==> src/rtl/instr_mem_loader_pkg.sv <==
// -----------------------------------------------------------------------------
// instr_mem_loader_pkg
// Shared definitions for the UART program loader:
//   state_t            - loader FSM state encodings (IDLE, RECV, WRITE, DONE)
//   NBITS_DEFAULT      - default instruction word width
//   HALT_WORD_DEFAULT  - default end-of-program marker
//   BYTES_PER_WORD     - bytes per instruction word for the default width
//   bytes_per_word()   - the same figure for any word width
// -----------------------------------------------------------------------------
package instr_mem_loader_pkg;

    typedef enum logic [1:0] {
        IDLE  = 2'd0,
        RECV  = 2'd1,
        WRITE = 2'd2,
        DONE  = 2'd3
    } state_t;

    localparam int          NBITS_DEFAULT     = 32;
    localparam logic [31:0] HALT_WORD_DEFAULT = 32'hFFFF_FFFF;
    localparam int          BYTES_PER_WORD    = NBITS_DEFAULT / 8;

    function automatic int bytes_per_word(input int nbits);
        return nbits / 8;
    endfunction

endpackage

==> src/rtl/instr_mem_loader_if.sv <==
// -----------------------------------------------------------------------------
// instr_mem_loader_if
// Write port into the instruction memory shared with instructionFetch.
//   mem_wr_en    - one-cycle write strobe
//   mem_addr     - word address of the write
//   mem_wr_data  - instruction word to write
// Modports: master (the loader drives the bus), slave (the memory samples it).
// -----------------------------------------------------------------------------
interface instr_mem_loader_if #(
    parameter int NBITS     = 32,
    parameter int ADDR_BITS = 8
);
    logic                 mem_wr_en;
    logic [ADDR_BITS-1:0] mem_addr;
    logic [NBITS-1:0]     mem_wr_data;

    modport master (output mem_wr_en, output mem_addr, output mem_wr_data);
    modport slave  (input  mem_wr_en, input  mem_addr, input  mem_wr_data);
endinterface

==> src/rtl/instr_mem_loader_word_assembler.sv <==
// -----------------------------------------------------------------------------
// word_assembler
// Packs received bytes MSB-first into an instruction word.
//   i_clk, i_reset  - clock, synchronous active-high reset
//   i_clear         - restart assembly at byte 0 (new program load)
//   i_shift_en      - accept i_byte this cycle
//   i_byte          - received byte
//   o_word          - assembled word (first byte ends up in the top byte)
//   o_word_ready    - the byte accepted this cycle completes a word
// -----------------------------------------------------------------------------
module word_assembler
    import instr_mem_loader_pkg::*;
#(
    parameter int NBITS = 32
) (
    input  logic             i_clk,
    input  logic             i_reset,
    input  logic             i_clear,
    input  logic             i_shift_en,
    input  logic [7:0]       i_byte,
    output logic [NBITS-1:0] o_word,
    output logic             o_word_ready
);

    localparam int                 BPW       = bytes_per_word(NBITS);
    localparam int                 CNT_BITS  = $clog2(BPW);
    localparam logic [CNT_BITS-1:0] LAST_BYTE = CNT_BITS'(BPW - 1);

    logic [CNT_BITS-1:0] byte_cnt;

    // NOTE: sequential state is assigned with <= so every register samples
    // pre-edge values; blocking = here would create order-dependent races.
    always_ff @(posedge i_clk) begin
        if (i_reset || i_clear) begin
            // NOTE: this is a small shift register, so it is reset; the
            // instruction memory it feeds lives outside and is never cleared.
            o_word   <= '0;
            byte_cnt <= '0;
        end else if (i_shift_en) begin
            o_word   <= {o_word[NBITS-9:0], i_byte};
            byte_cnt <= (byte_cnt == LAST_BYTE) ? '0 : byte_cnt + 1'b1;
        end
    end

    // Internal to the loader only: it steers the FSM, never a block output.
    assign o_word_ready = i_shift_en && (byte_cnt == LAST_BYTE);

endmodule

==> src/rtl/instr_mem_loader.sv <==
// -----------------------------------------------------------------------------
// instr_mem_loader
// Loads a program received byte-by-byte from the UART into instruction memory,
// holding the CPU while the load runs.
//   i_clk, i_reset   - clock, synchronous active-high reset
//   i_start          - one-cycle pulse starting a load (ignored while loading)
//   i_rx_data/valid  - received byte stream, one byte per valid cycle
//   mem              - instruction memory write port (master)
//   o_cpu_hold       - high in RECV and WRITE; stalls and resets fetch
//   o_done           - load finished, held until the next load or reset
//   o_full           - load ended on the last address rather than HALT_WORD
//   o_word_count     - words written in the current or last load
// -----------------------------------------------------------------------------
module instr_mem_loader
    import instr_mem_loader_pkg::*;
#(
    parameter int               NBITS     = 32,
    parameter int               ADDR_BITS = 8,
    parameter logic [NBITS-1:0] HALT_WORD = NBITS'(HALT_WORD_DEFAULT)
) (
    input  logic                 i_clk,
    input  logic                 i_reset,
    input  logic                 i_start,
    input  logic [7:0]           i_rx_data,
    input  logic                 i_rx_valid,
    instr_mem_loader_if.master   mem,
    output logic                 o_cpu_hold,
    output logic                 o_done,
    output logic                 o_full,
    output logic [ADDR_BITS:0]   o_word_count
);

    localparam logic [ADDR_BITS-1:0] LAST_ADDR = '1;

    state_t               state_q, state_d;
    logic [ADDR_BITS-1:0] addr_q;
    logic [ADDR_BITS:0]   word_count_q;
    logic                 full_q;

    logic [NBITS-1:0]     word;
    logic                 word_ready;
    logic                 load_start;
    logic                 shift_en;
    logic                 is_halt;
    logic                 at_last;
    logic                 write_ends_load;

    assign is_halt         = (word == HALT_WORD);
    assign at_last         = (addr_q == LAST_ADDR);
    assign write_ends_load = is_halt || at_last;
    assign load_start      = i_start && (state_q == IDLE || state_q == DONE);

    // A byte arriving during WRITE already belongs to the next word, unless
    // this write closes the load, in which case it is dropped.
    assign shift_en = i_rx_valid &&
                      ((state_q == RECV) || (state_q == WRITE && !write_ends_load));

    word_assembler #(.NBITS(NBITS)) u_word_assembler (
        .i_clk        (i_clk),
        .i_reset      (i_reset),
        .i_clear      (load_start),
        .i_shift_en   (shift_en),
        .i_byte       (i_rx_data),
        .o_word       (word),
        .o_word_ready (word_ready)
    );

    // State register
    always_ff @(posedge i_clk) begin
        if (i_reset) state_q <= IDLE;
        else         state_q <= state_d;
    end

    // Next-state logic
    // NOTE: every signal written in always_comb gets a default first, so no
    // path leaves it unassigned and no latch is inferred.
    always_comb begin
        state_d = state_q;
        unique case (state_q)
            IDLE:    if (i_start)    state_d = RECV;
            RECV:    if (word_ready) state_d = WRITE;
            WRITE:   state_d = write_ends_load ? DONE : RECV;
            DONE:    if (i_start)    state_d = RECV;
            default: state_d = IDLE;
        endcase
    end

    // Load datapath: address, word count and end-of-load cause. The count
    // advances on the edge that closes the WRITE cycle.
    always_ff @(posedge i_clk) begin
        if (i_reset || load_start) begin
            addr_q       <= '0;
            word_count_q <= '0;
            full_q       <= 1'b0;
        end else if (state_q == WRITE) begin
            word_count_q <= word_count_q + 1'b1;
            if (!is_halt && at_last) full_q <= 1'b1;
            if (!write_ends_load)    addr_q <= addr_q + 1'b1;
        end
    end

    // Outputs: decoded from the state register or taken straight from registers.
    always_comb begin
        mem.mem_wr_en   = (state_q == WRITE);
        mem.mem_addr    = addr_q;
        mem.mem_wr_data = word;
        o_cpu_hold      = (state_q == RECV) || (state_q == WRITE);
        o_done          = (state_q == DONE);
        o_full          = full_q;
        o_word_count    = word_count_q;
    end

endmodule

==> src/flat_wrapper.sv <==
// flat-port wrapper written by rule: the top's interface ports become plain ports
module instr_mem_loader_flat import instr_mem_loader_pkg::*;
#(
    parameter int               NBITS     = 32,
    parameter int               ADDR_BITS = 8,
    parameter logic [NBITS-1:0] HALT_WORD = NBITS'(HALT_WORD_DEFAULT)
)
  (i_clk, i_reset, i_start, i_rx_data, i_rx_valid, o_cpu_hold, o_done, o_full, o_word_count, mem_mem_wr_en, mem_mem_addr, mem_mem_wr_data);
  instr_mem_loader_if #(.NBITS(NBITS), .ADDR_BITS(ADDR_BITS)) mem_i ();
  input  logic i_clk;
  input  logic i_reset;
  input  logic i_start;
  input  logic [7:0] i_rx_data;
  input  logic i_rx_valid;
  output logic o_cpu_hold;
  output logic o_done;
  output logic o_full;
  output logic [ADDR_BITS:0] o_word_count;
  output wire logic [$bits(mem_i.mem_wr_en)-1:0] mem_mem_wr_en;
  output wire logic [$bits(mem_i.mem_addr)-1:0] mem_mem_addr;
  output wire logic [$bits(mem_i.mem_wr_data)-1:0] mem_mem_wr_data;
  assign mem_mem_wr_en = mem_i.mem_wr_en;
  assign mem_mem_addr = mem_i.mem_addr;
  assign mem_mem_wr_data = mem_i.mem_wr_data;
  instr_mem_loader #(.NBITS(NBITS), .ADDR_BITS(ADDR_BITS), .HALT_WORD(HALT_WORD)) u_core (.i_clk(i_clk), .i_reset(i_reset), .i_start(i_start), .i_rx_data(i_rx_data), .i_rx_valid(i_rx_valid), .mem(mem_i), .o_cpu_hold(o_cpu_hold), .o_done(o_done), .o_full(o_full), .o_word_count(o_word_count));
endmodule
==> config.mk <==
export PLATFORM = ihp-sg13g2
export DESIGN_NAME = instr_mem_loader_flat
export DESIGN_NICKNAME = d
export VERILOG_FILES = /design/src/rtl/instr_mem_loader_pkg.sv /design/src/rtl/instr_mem_loader_if.sv /design/src/rtl/instr_mem_loader_word_assembler.sv /design/src/rtl/instr_mem_loader.sv /design/src/flat_wrapper.sv
export SDC_FILE = /design/constraint.sdc
export NUM_CORES = 1
export LEC_CHECK = 0
export ABC_AREA = 1
export BUFFER_PORTS_ARGS = -buffer_cell sg13g2_buf_2
export CAP_MARGIN = 15
export CORE_MARGIN = 24
export CORE_UTILIZATION = 50
export DETAILED_ROUTE_END_ITERATION = 6
export GPL_TIMING_DRIVEN = 0
export HOLD_SLACK_MARGIN = 0.15
export PLACE_DENSITY = 0.75
export SLEW_MARGIN = 10
export SYNTH_ARGS = -nofsm -noshare
export SYNTH_HDL_FRONTEND = slang
export SYNTH_SLANG_ARGS = --single-unit
==> constraint.sdc <==
create_clock -name i_clk -period 1.6 [get_ports i_clk]
set_input_delay 0 -clock i_clk [delete_from_list [all_inputs] [get_ports i_clk]]
set_output_delay 0 -clock i_clk [all_outputs]
set_load 0.05 [all_outputs]
==> impl_summary.md, run 1 <==
Setup path
Tracing the worst setup path back leads to its startpoint at u_core.mem.mem_addr[1]$_SDFFE_PP0P_. The arrival time of the worst setup path is 1.57 ns. On the critical path, the stage with the largest delay is an instance of sg13g2_dfrbpq_2. STA classifies the critical path startpoint as a flop. The kind of critical path is reg -> reg. In this run the worst path has a maximum fanout of 8.

The most frequent cell on the critical path is sg13g2_nand3_1. The launch instance of the worst register-to-register path is u_core.mem.mem_addr[1]$_SDFFE_PP0P_. The slack of the worst reg-to-reg path is 0.14 ns. The maximum single-stage delay on the critical path is ~0.21 ns. Counting cells, the worst reg-to-reg path comes to 11. The worst setup path is captured at a flop.

The worst register-to-register path ends at u_core.u_word_assembler.o_word[22]$_SDFFE_PP0P_. The critical path data required time is about 1.7 ns. The signal on the critical path passes through nand3_1 > nor2_2 > nand3_1 > nand3_1 > buf_4 > nand2_2 > nand2_2 > buf_2 > buf_2 > nand2_1 > nor2b_1.

Global routing
The pin count of the biggest net entering global routing is 9. The via count of the first global-routing pass is between 2000 and 3000. The total grt overflow is 0. For this run, the total global-route usage over all layers was measured as between 6 and 7%. The initial antenna violation count is 0. The first global-routing pass estimated approximately 16000 µm of wire.

CTS
The CTS tree is built. Counting along the longest clock path gives a buffer depth of 2. The insertion delay to the later sink of the worst-skew pair is roughly 0.23 ns. The count of H-tree levels built during CTS is 3. The clock sink count is 54. The clock-pin slew on the worst setup and hold paths is about 0.050 ns. The CTS root buffer is sg13g2_buf_4. The number of buffers created by CTS is 9.

STA
Setup repair after global routing left no endpoint under its margin. The number of failing hold endpoints at the final stage came to 0. The number of pins exceeding their max-slew limit in the final report came to 0.

The number of max-fanout violations in the final report is 0. Setup violations remaining at the end of the flow were counted as 0. After layout, the worst setup slack is between 0.1 and 0.15 ns. The accumulated negative setup slack is 0 ns. For the final database, setup skew stands at approximately 0.0065 ns. Static timing analysis puts the maximum clock frequency at 687 MHz. The actual transition at the worst max-transition pin is ~0.18 ns. Dividing the final minimum period by the clock period gives between 90 and 100%. The worst-case hold slack is 0.279 ns. The worst slew slack as a fraction of its limit is just over 90%. Subtracting the final worst setup slack from the clock period gives 1.46 ns.

Floorplan
After floorplanning, the core was divided into 26 placement rows. The initial core utilization is roughly 50%. The die is roughly 150 µm wide. The die covers 22200 µm². The inserted tap cell count is 0. The number of ports placed on the die boundary is between 60 and 70. The die boundary height is ~150 µm. The region available for standard cell placement spans a little under 10000 µm².

Pwr
The overall power of the completed layout is 2.77 mW. Summed over all cells, the static leakage comes to ~230 nW. VDD sags by at most 4.98 mV.

Dividing total power by cell area gives a power density of roughly 420 nW/µm².

Drt
The routed via count divided by cell count is 4.78. After detailed routing, the average wire length per cell comes to around 19 µm. After detailed routing, the Metal4 layer carries approximately 240 µm of wire. After detailed routing, the total wire length is approximately 10000 µm. Before antenna repair, the detailed router went through 4 iterations. The total Metal3 wirelength after detailed routing is roughly 4300 µm. In this run the remaining antenna-violating nets after routing total 0. The remaining design rule violation count is 0. The vias after detailed routing is roughly 2500. The sum of routed wire segments on Metal2 is ~5500 µm.

After the first detailed-routing iteration, the DRC count stood at between 100 and 150.

Layout
The proportion of layout cells with a drive suffix above 1 is 18.2%. The number of antenna repair diodes is 0. The post-route cell area is ~6600 µm². Compared with the post-synthesis result, the final layout area differs by 29.4%. Once layout is complete, the utilization of the core stands at roughly 66%.

Excluding fillers, the count of instances in the completed layout stands at ~530. In the final design database the tool counted between 500 and 600 nets.

Placement
In this run the tool buffered the top-level ports with between 60 and 70 buffer cells. The instance area at placement is around 6100 µm². The number of placed instances, taps included is 500. The detailed placement HPWL is 7970 µm.

The final weighted congestion in routability-driven placement is 0.528. The post-place setup slack is -0.0716 ns.

Logic synthesis
The number of instances in the synthesized netlist is between 300 and 400. For this run, the number of Yosys warnings is 1. The flip-flop and latch count after synthesis is 54. In this run, distinct cell masters in the synthesized netlist total 17. The synthesized netlist occupies a cell area of roughly 5100 µm². The average instance area after synthesis is 13.8 µm². The post-synthesis sequential area ratio is a little over half.

Job
The number of maximum-capacitance constraint violations is 0.

Worst hold path
The beginning of the worst hold path is i_reset. The worst hold path passes through 3 cells. The path with the worst hold slack has its endpoint at u_core.state_q[1]$_SDFFE_PP0P_. The worst hold path belongs to the class in -> reg.

Outcome
The run finished with clean final reports.
[cell usage in the layout, fill, tap and decap left out]
cell,instances
sg13g2_inv_1,55
sg13g2_tiehi,54
sg13g2_nor2_2,3
sg13g2_buf_2,73
sg13g2_buf_4,13
sg13g2_dfrbpq_2,2
sg13g2_nor3_1,14
sg13g2_nand3_1,42
sg13g2_nor2b_2,2
sg13g2_nand2_1,88
sg13g2_dfrbpq_1,52
sg13g2_xnor2_1,2
sg13g2_dlygate4sd3_1,12
sg13g2_and2_1,1
sg13g2_buf_1,22
sg13g2_o21ai_1,1
sg13g2_nor2b_1,35
sg13g2_nand2_2,3
sg13g2_nand2b_1,12
sg13g2_nor2_1,32
sg13g2_a21oi_1,10
[cell usage after synthesis (all sizes together)]
cell    number  share of area (%)
a21oi       10                1.8
and2         1               0.18
buf         16                2.4
dfrbpq      54                 52
inv         53                5.7
nand2       91                 13
nand2b      12                2.1
nand3       42                7.5
nor2        35                5.1
nor2b       37                6.6
nor3        14                2.5
o21ai        1               0.18
tiehi        1               0.14
xnor2        2               0.57
[sequential cells by signal (all words and copies together), names as in the netlist]
register	flops
u_core.mem.mem_addr	8
u_core.o_full	1
u_core.o_word_count	9
u_core.state_q	2
u_core.u_word_assembler.byte_cnt	2
u_core.u_word_assembler.o_word	32
[power breakdown]
| part | switching (mW) | internal, mW | total, mW |
|---|---|---|---|
| registers | 0.0201 | 1.88 | 1.90 |
| logic | 0.226 | 0.154 | 0.380 |
| clock network | 0.279 | 0.211 | 0.491 |
[metal layers]
layer   global-route usage (%)  up-vias  share of wire, %
Metal4                       0        0               2.4
Metal3                    9.66       35                43
Metal2                    17.1     1057                55
Metal5                       0        -                 0
Metal1                       -     1432                 -
[cell type report]
cell class | instances | area [µm²]
buffer | 16 | 129
clock buffer | 9 | 131
clock inverter | 2 | 10.9
fill | 542 | 3330
inverter | 53 | 288
multi-input combinational | 245 | 2030
sequential | 54 | 2650
tie | 54 | 392
timing repair buffer | 95 | 947
[critical path: cells and delay by family, from the launching register on]
family,cells,cell delay (ns)
and+or+nand+nor,8,0.77
buffers and inverters,3,0.36
DFF,1,0.21
[logic make-up (layout without fill, tap and decap cells)]
logic type	after synthesis	in the layout	share of synthesized area, %
flops	54	54	52.0
simple gates	232	232	37.2
other cells	1	54	0.143
compound gates	11	11	1.96
xor+xnor	2	2	0.571
buf+inv	69	175	8.10
[how the worst max path moves through the flow]
stage                                                       end  slack [ns]  depth (start not counted)
2_1_floorplan  u_core.u_word_assembler.byte_cnt[0]$_SDFFE_PP0P_        0.18                         10
3_3_place_gp     u_core.u_word_assembler.o_word[2]$_SDFFE_PP0P_        0.08                         12
3_5_place_dp     u_core.u_word_assembler.o_word[3]$_SDFFE_PP0P_       -0.07                         11
4_1_cts         u_core.u_word_assembler.o_word[22]$_SDFFE_PP0P_        0.02                         10
5_1_grt         u_core.u_word_assembler.o_word[22]$_SDFFE_PP0P_       0.004                         10
6_report        u_core.u_word_assembler.o_word[22]$_SDFFE_PP0P_        0.14                         11
[repair_timing]
action	in CTS	in global routing
endpoints found under the setup margin	24	30
gates cloned	0	0
hold endpoints to repair	17	0
hold buffers	12	0
setup buffers	2	3
gates resized for setup	2	18
pin swaps	0	3
No activity file was read; power rests on OpenSTA's default activity.
==> run 2, diff against run 1 <==
--- a/config.mk
+++ b/config.mk
@@ -8,6 +8,7 @@
 export ABC_AREA = 1
 export BUFFER_PORTS_ARGS = -buffer_cell sg13g2_buf_2
 export CAP_MARGIN = 15
+export CORE_ASPECT_RATIO = 1.75
 export CORE_MARGIN = 24
 export CORE_UTILIZATION = 50
 export DETAILED_ROUTE_END_ITERATION = 6
==> impl_summary.md, run 2 (synthesis gave the netlist of run 1 again) <==
STA
The number of failing hold endpoints at the final stage is 0 (unchanged). The clock period minus worst slack was 1.49 ns (was 1.46 ns). The number of setup violations in the final report came to 0 (unchanged). The worst clock skew on the final layout is 0.00615 ns (was 0.00655 ns). The actual transition at the worst max-transition pin was 0.188 ns (was 0.179 ns). The accumulated negative setup slack is 0 ns (unchanged). RSZ-0062 raised after global routing: yes (was no).

The worst slew slack as a fraction of its limit is 92.5% (was 92.9%). The number of max-fanout violations in the final report is 0 (unchanged). The post-layout worst setup margin came to 0.106 ns (was 0.144 ns). The number of pins exceeding their max-slew limit in the final report was 0 (unchanged). The worst-case hold slack was 0.264 ns (was 0.279 ns). The final critical-path share of the clock period came to 93.4% (was 91.0%). The fmax is 669 MHz (was 687 MHz).

Drt
The initial DRC count is 158 (was 143). The number of antenna-violating nets in the routed design came to 0 (unchanged). The vias after detailed routing came to 2641 (was 2524). The number of search-and-repair iterations in the first detailed-routing pass was 4 (unchanged). The post-detailed-routing wire length is 11100 µm (was 10000 µm). The routed length per placed instance was 20.9 µm (was 19.0 µm). The routed via count divided by cell count is 4.95 (was 4.78). The remaining design rule violation count was 0 (unchanged).

Floorplan
The placeable core area is 9750 µm² (was 9910 µm²). The area of the die is 22500 µm² (was 22200 µm²). The horizontal die dimension is 124 µm (was 149 µm). The die boundary height is 181 µm (was 149 µm).

The number of ports placed on the die boundary is 65 (unchanged). The inserted tap cell count came to 0 (unchanged). The cell row count is 34 (was 26). The initial core utilization is 52.2% (was 51.3%).

Layout
The register with the highest flop count is u_core.u_word_assembler.o_word (unchanged). The filler cell count is 534 (was 542). Most frequent cells in the layout: 88 x sg13g2_nand2_1, 69 x sg13g2_buf_2, 55 x sg13g2_inv_1 (was 88 x sg13g2_nand2_1, 73 x sg13g2_buf_2, 55 x sg13g2_inv_1).

The number of antenna repair diodes is 0 (unchanged). The proportion of layout cells with a drive suffix above 1 was 18.4% (was 18.2%). The most common library cell in the layout ignoring fill and taps is sg13g2_nand2_1 (unchanged).

The post-route core utilization is 68.4% (was 66.4%). The final net count is 545 (was 540). The area growth from synthesis to final layout is 31.1% (was 29.4%). The flip-flop count of the largest register, all copies and words added is 32 (unchanged).

Worst hold path
The capture endpoint of the worst hold path is u_core.state_q[0]$_SDFFE_PP0P_ (was u_core.state_q[1]$_SDFFE_PP0P_). The number of cells on the worst hold path is 3 (unchanged). The beginning of the worst hold path is i_reset (unchanged). The path type of the worst min-delay path is in -> reg (unchanged).

Global routing
The pin count of the biggest net entering global routing is 9 (unchanged). The total grt overflow was 0 (unchanged). The via count of the first global-routing pass came to 2595 (was 2525). The initial antenna violation count was 0 (unchanged). The global-route usage over all layers is 7.03% (was 6.47%).

The global-route wire length before repair is 17400 µm (was 15900 µm).

Setup path
The cell with the largest stage delay on the worst path is sg13g2_dfrbpq_1 (was sg13g2_dfrbpq_2). The worst-case reg-to-reg path depth came to 11 (unchanged). Ordered cell list for the critical path: nand3_1 > nor2_2 > nand3_1 > nand3_1 > buf_4 > nand2_2 > nand2_2 > buf_4 > buf_4 > nand2b_1 > nor2b_1 (was nand3_1 > nor2_2 > nand3_1 > nand3_1 > buf_4 > nand2_2 > nand2_2 > buf_2 > buf_2 > nand2_1 > nor2b_1). The kind of cell adding the most delay to the critical path is simple AND/OR/NAND/NOR gates (unchanged). The critical path startpoint category is a flop (unchanged). The capturing element type of the critical path is a flop (unchanged). The worst-path maximum fanout was 8 (unchanged). The slack of the worst reg-to-reg path is 0.11 ns (was 0.14 ns). The endpoint of the lowest-slack register-to-register path was u_core.u_word_assembler.o_word[30]$_SDFFE_PP0P_ (was u_core.u_word_assembler.o_word[22]$_SDFFE_PP0P_). The kind of critical path is reg -> reg (unchanged). The maximum single-stage delay on the critical path was 0.21 ns (about the same). The launch instance of the worst register-to-register path is u_core.mem.mem_addr[1]$_SDFFE_PP0P_ (unchanged). The critical path data required time came to 1.73 ns (was 1.71 ns). The arrival time of the worst setup path was 1.62 ns (was 1.57 ns). The count of buffer and inverter cells on the critical path is 3 (unchanged).

Outcome
Outcome: complete, no violations (unchanged).

Pwr
The maximum vdd ir drop is 8.70 mV (was 4.98 mV). The overall power of the completed layout is 2.80 mW (was 2.77 mW). The total power per unit cell area came to 420 nW/µm² (was 421 nW/µm²). The leakage power came to 218 nW (was 234 nW).

Job
The number of maximum-capacitance constraint violations is 0 (unchanged).

Placement
The final weighted congestion in routability-driven placement is 0.527 (was 0.528). The post-place setup slack is -0.141 ns (was -0.0716 ns). The count of buffers inserted at the top-level ports is 63 (unchanged). The detailed placement HPWL is 8940 µm (was 7970 µm).

CTS
The insertion delay to the later sink of the worst-skew pair is 0.24 ns (was 0.23 ns). The number of buffers created by CTS is 9 (unchanged). The clock-pin slew on the worst setup and hold paths was 0.05 ns (about the same).

The count of H-tree levels built during CTS is 3 (unchanged). The clock sink count is 54 (unchanged). The CTS root buffer is sg13g2_buf_4 (unchanged). The CTS tree is built (unchanged).

The buffer levels on the longest clock path was 2 (unchanged).
run 2: layout make-up:
type / count / area [µm²] / area share, %
repair buffers: 101 / 1020 / 15.2
inverters: 53 / 288 / 4.33
multi-input cells: 245 / 2030 / 30.5
tie cells: 54 / 392 / 5.88
clock buffers: 9 / 131 / 1.96
clock inverters: 2 / 10.9 / 0.163
flip-flops and latches: 54 / 2650 / 39.8
plain buffers: 15 / 143 / 2.15
run 2: tightest hold or removal path, cell delays in order:
cell	delay, ns
sg13g2_dlygate4sd3_1	0.35
sg13g2_buf_2	0.08
sg13g2_a21oi_1	0.04
run 2: routing by layer:
layer	global-route usage [%]	wire length, µm
Metal2	20.4	6690
Metal3	9.05	4130
Metal4	0	296
Metal5	0	7
run 2: through the flow:
stage,std cells,area (µm²)
floorplan,422,5470
global placement,485,6040
detailed placement,500,6150
CTS,526,6530
global route,533,6670
finish,533,6670
run 2: report_power, final:
part	switching [mW]	internal (mW)	total (mW)
sequential	0.0209	1.88	1.90
clock	0.288	0.211	0.499
combinational	0.240	0.164	0.405
run 2: how the worst max path moves through the flow:
stage                                                          from                                               end  slack [ns]  depth (start not counted)
finish                          u_core.mem.mem_addr[1]$_SDFFE_PP0P_   u_core.u_word_assembler.o_word[30]$_SDFFE_PP0P_        0.11                         11
global route                    u_core.mem.mem_addr[0]$_SDFFE_PP0P_  u_core.u_word_assembler.byte_cnt[1]$_SDFFE_PP0P_       -0.03                         11
CTS                 u_core.u_word_assembler.o_word[25]$_SDFFE_PP0P_   u_core.u_word_assembler.o_word[30]$_SDFFE_PP0P_        0.01                         13
detailed placement              u_core.mem.mem_addr[0]$_SDFFE_PP0P_    u_core.u_word_assembler.o_word[2]$_SDFFE_PP0P_       -0.14                         11
global placement                u_core.mem.mem_addr[0]$_SDFFE_PP0P_   u_core.u_word_assembler.o_word[22]$_SDFFE_PP0P_        0.06                         10
floorplan                       u_core.mem.mem_addr[1]$_SDFFE_PP0P_  u_core.u_word_assembler.byte_cnt[0]$_SDFFE_PP0P_        0.18                         10
run 2: repair_timing:
item / CTS / global route
setup endpoints to repair: 27 / 30
gates resized for setup: 7 / 19
pin swaps: 1 / 5
hold endpoints to repair: 18 / 0
cloned: 0 / 0
hold buffers: 12 / 0
setup buffers: 3 / 8
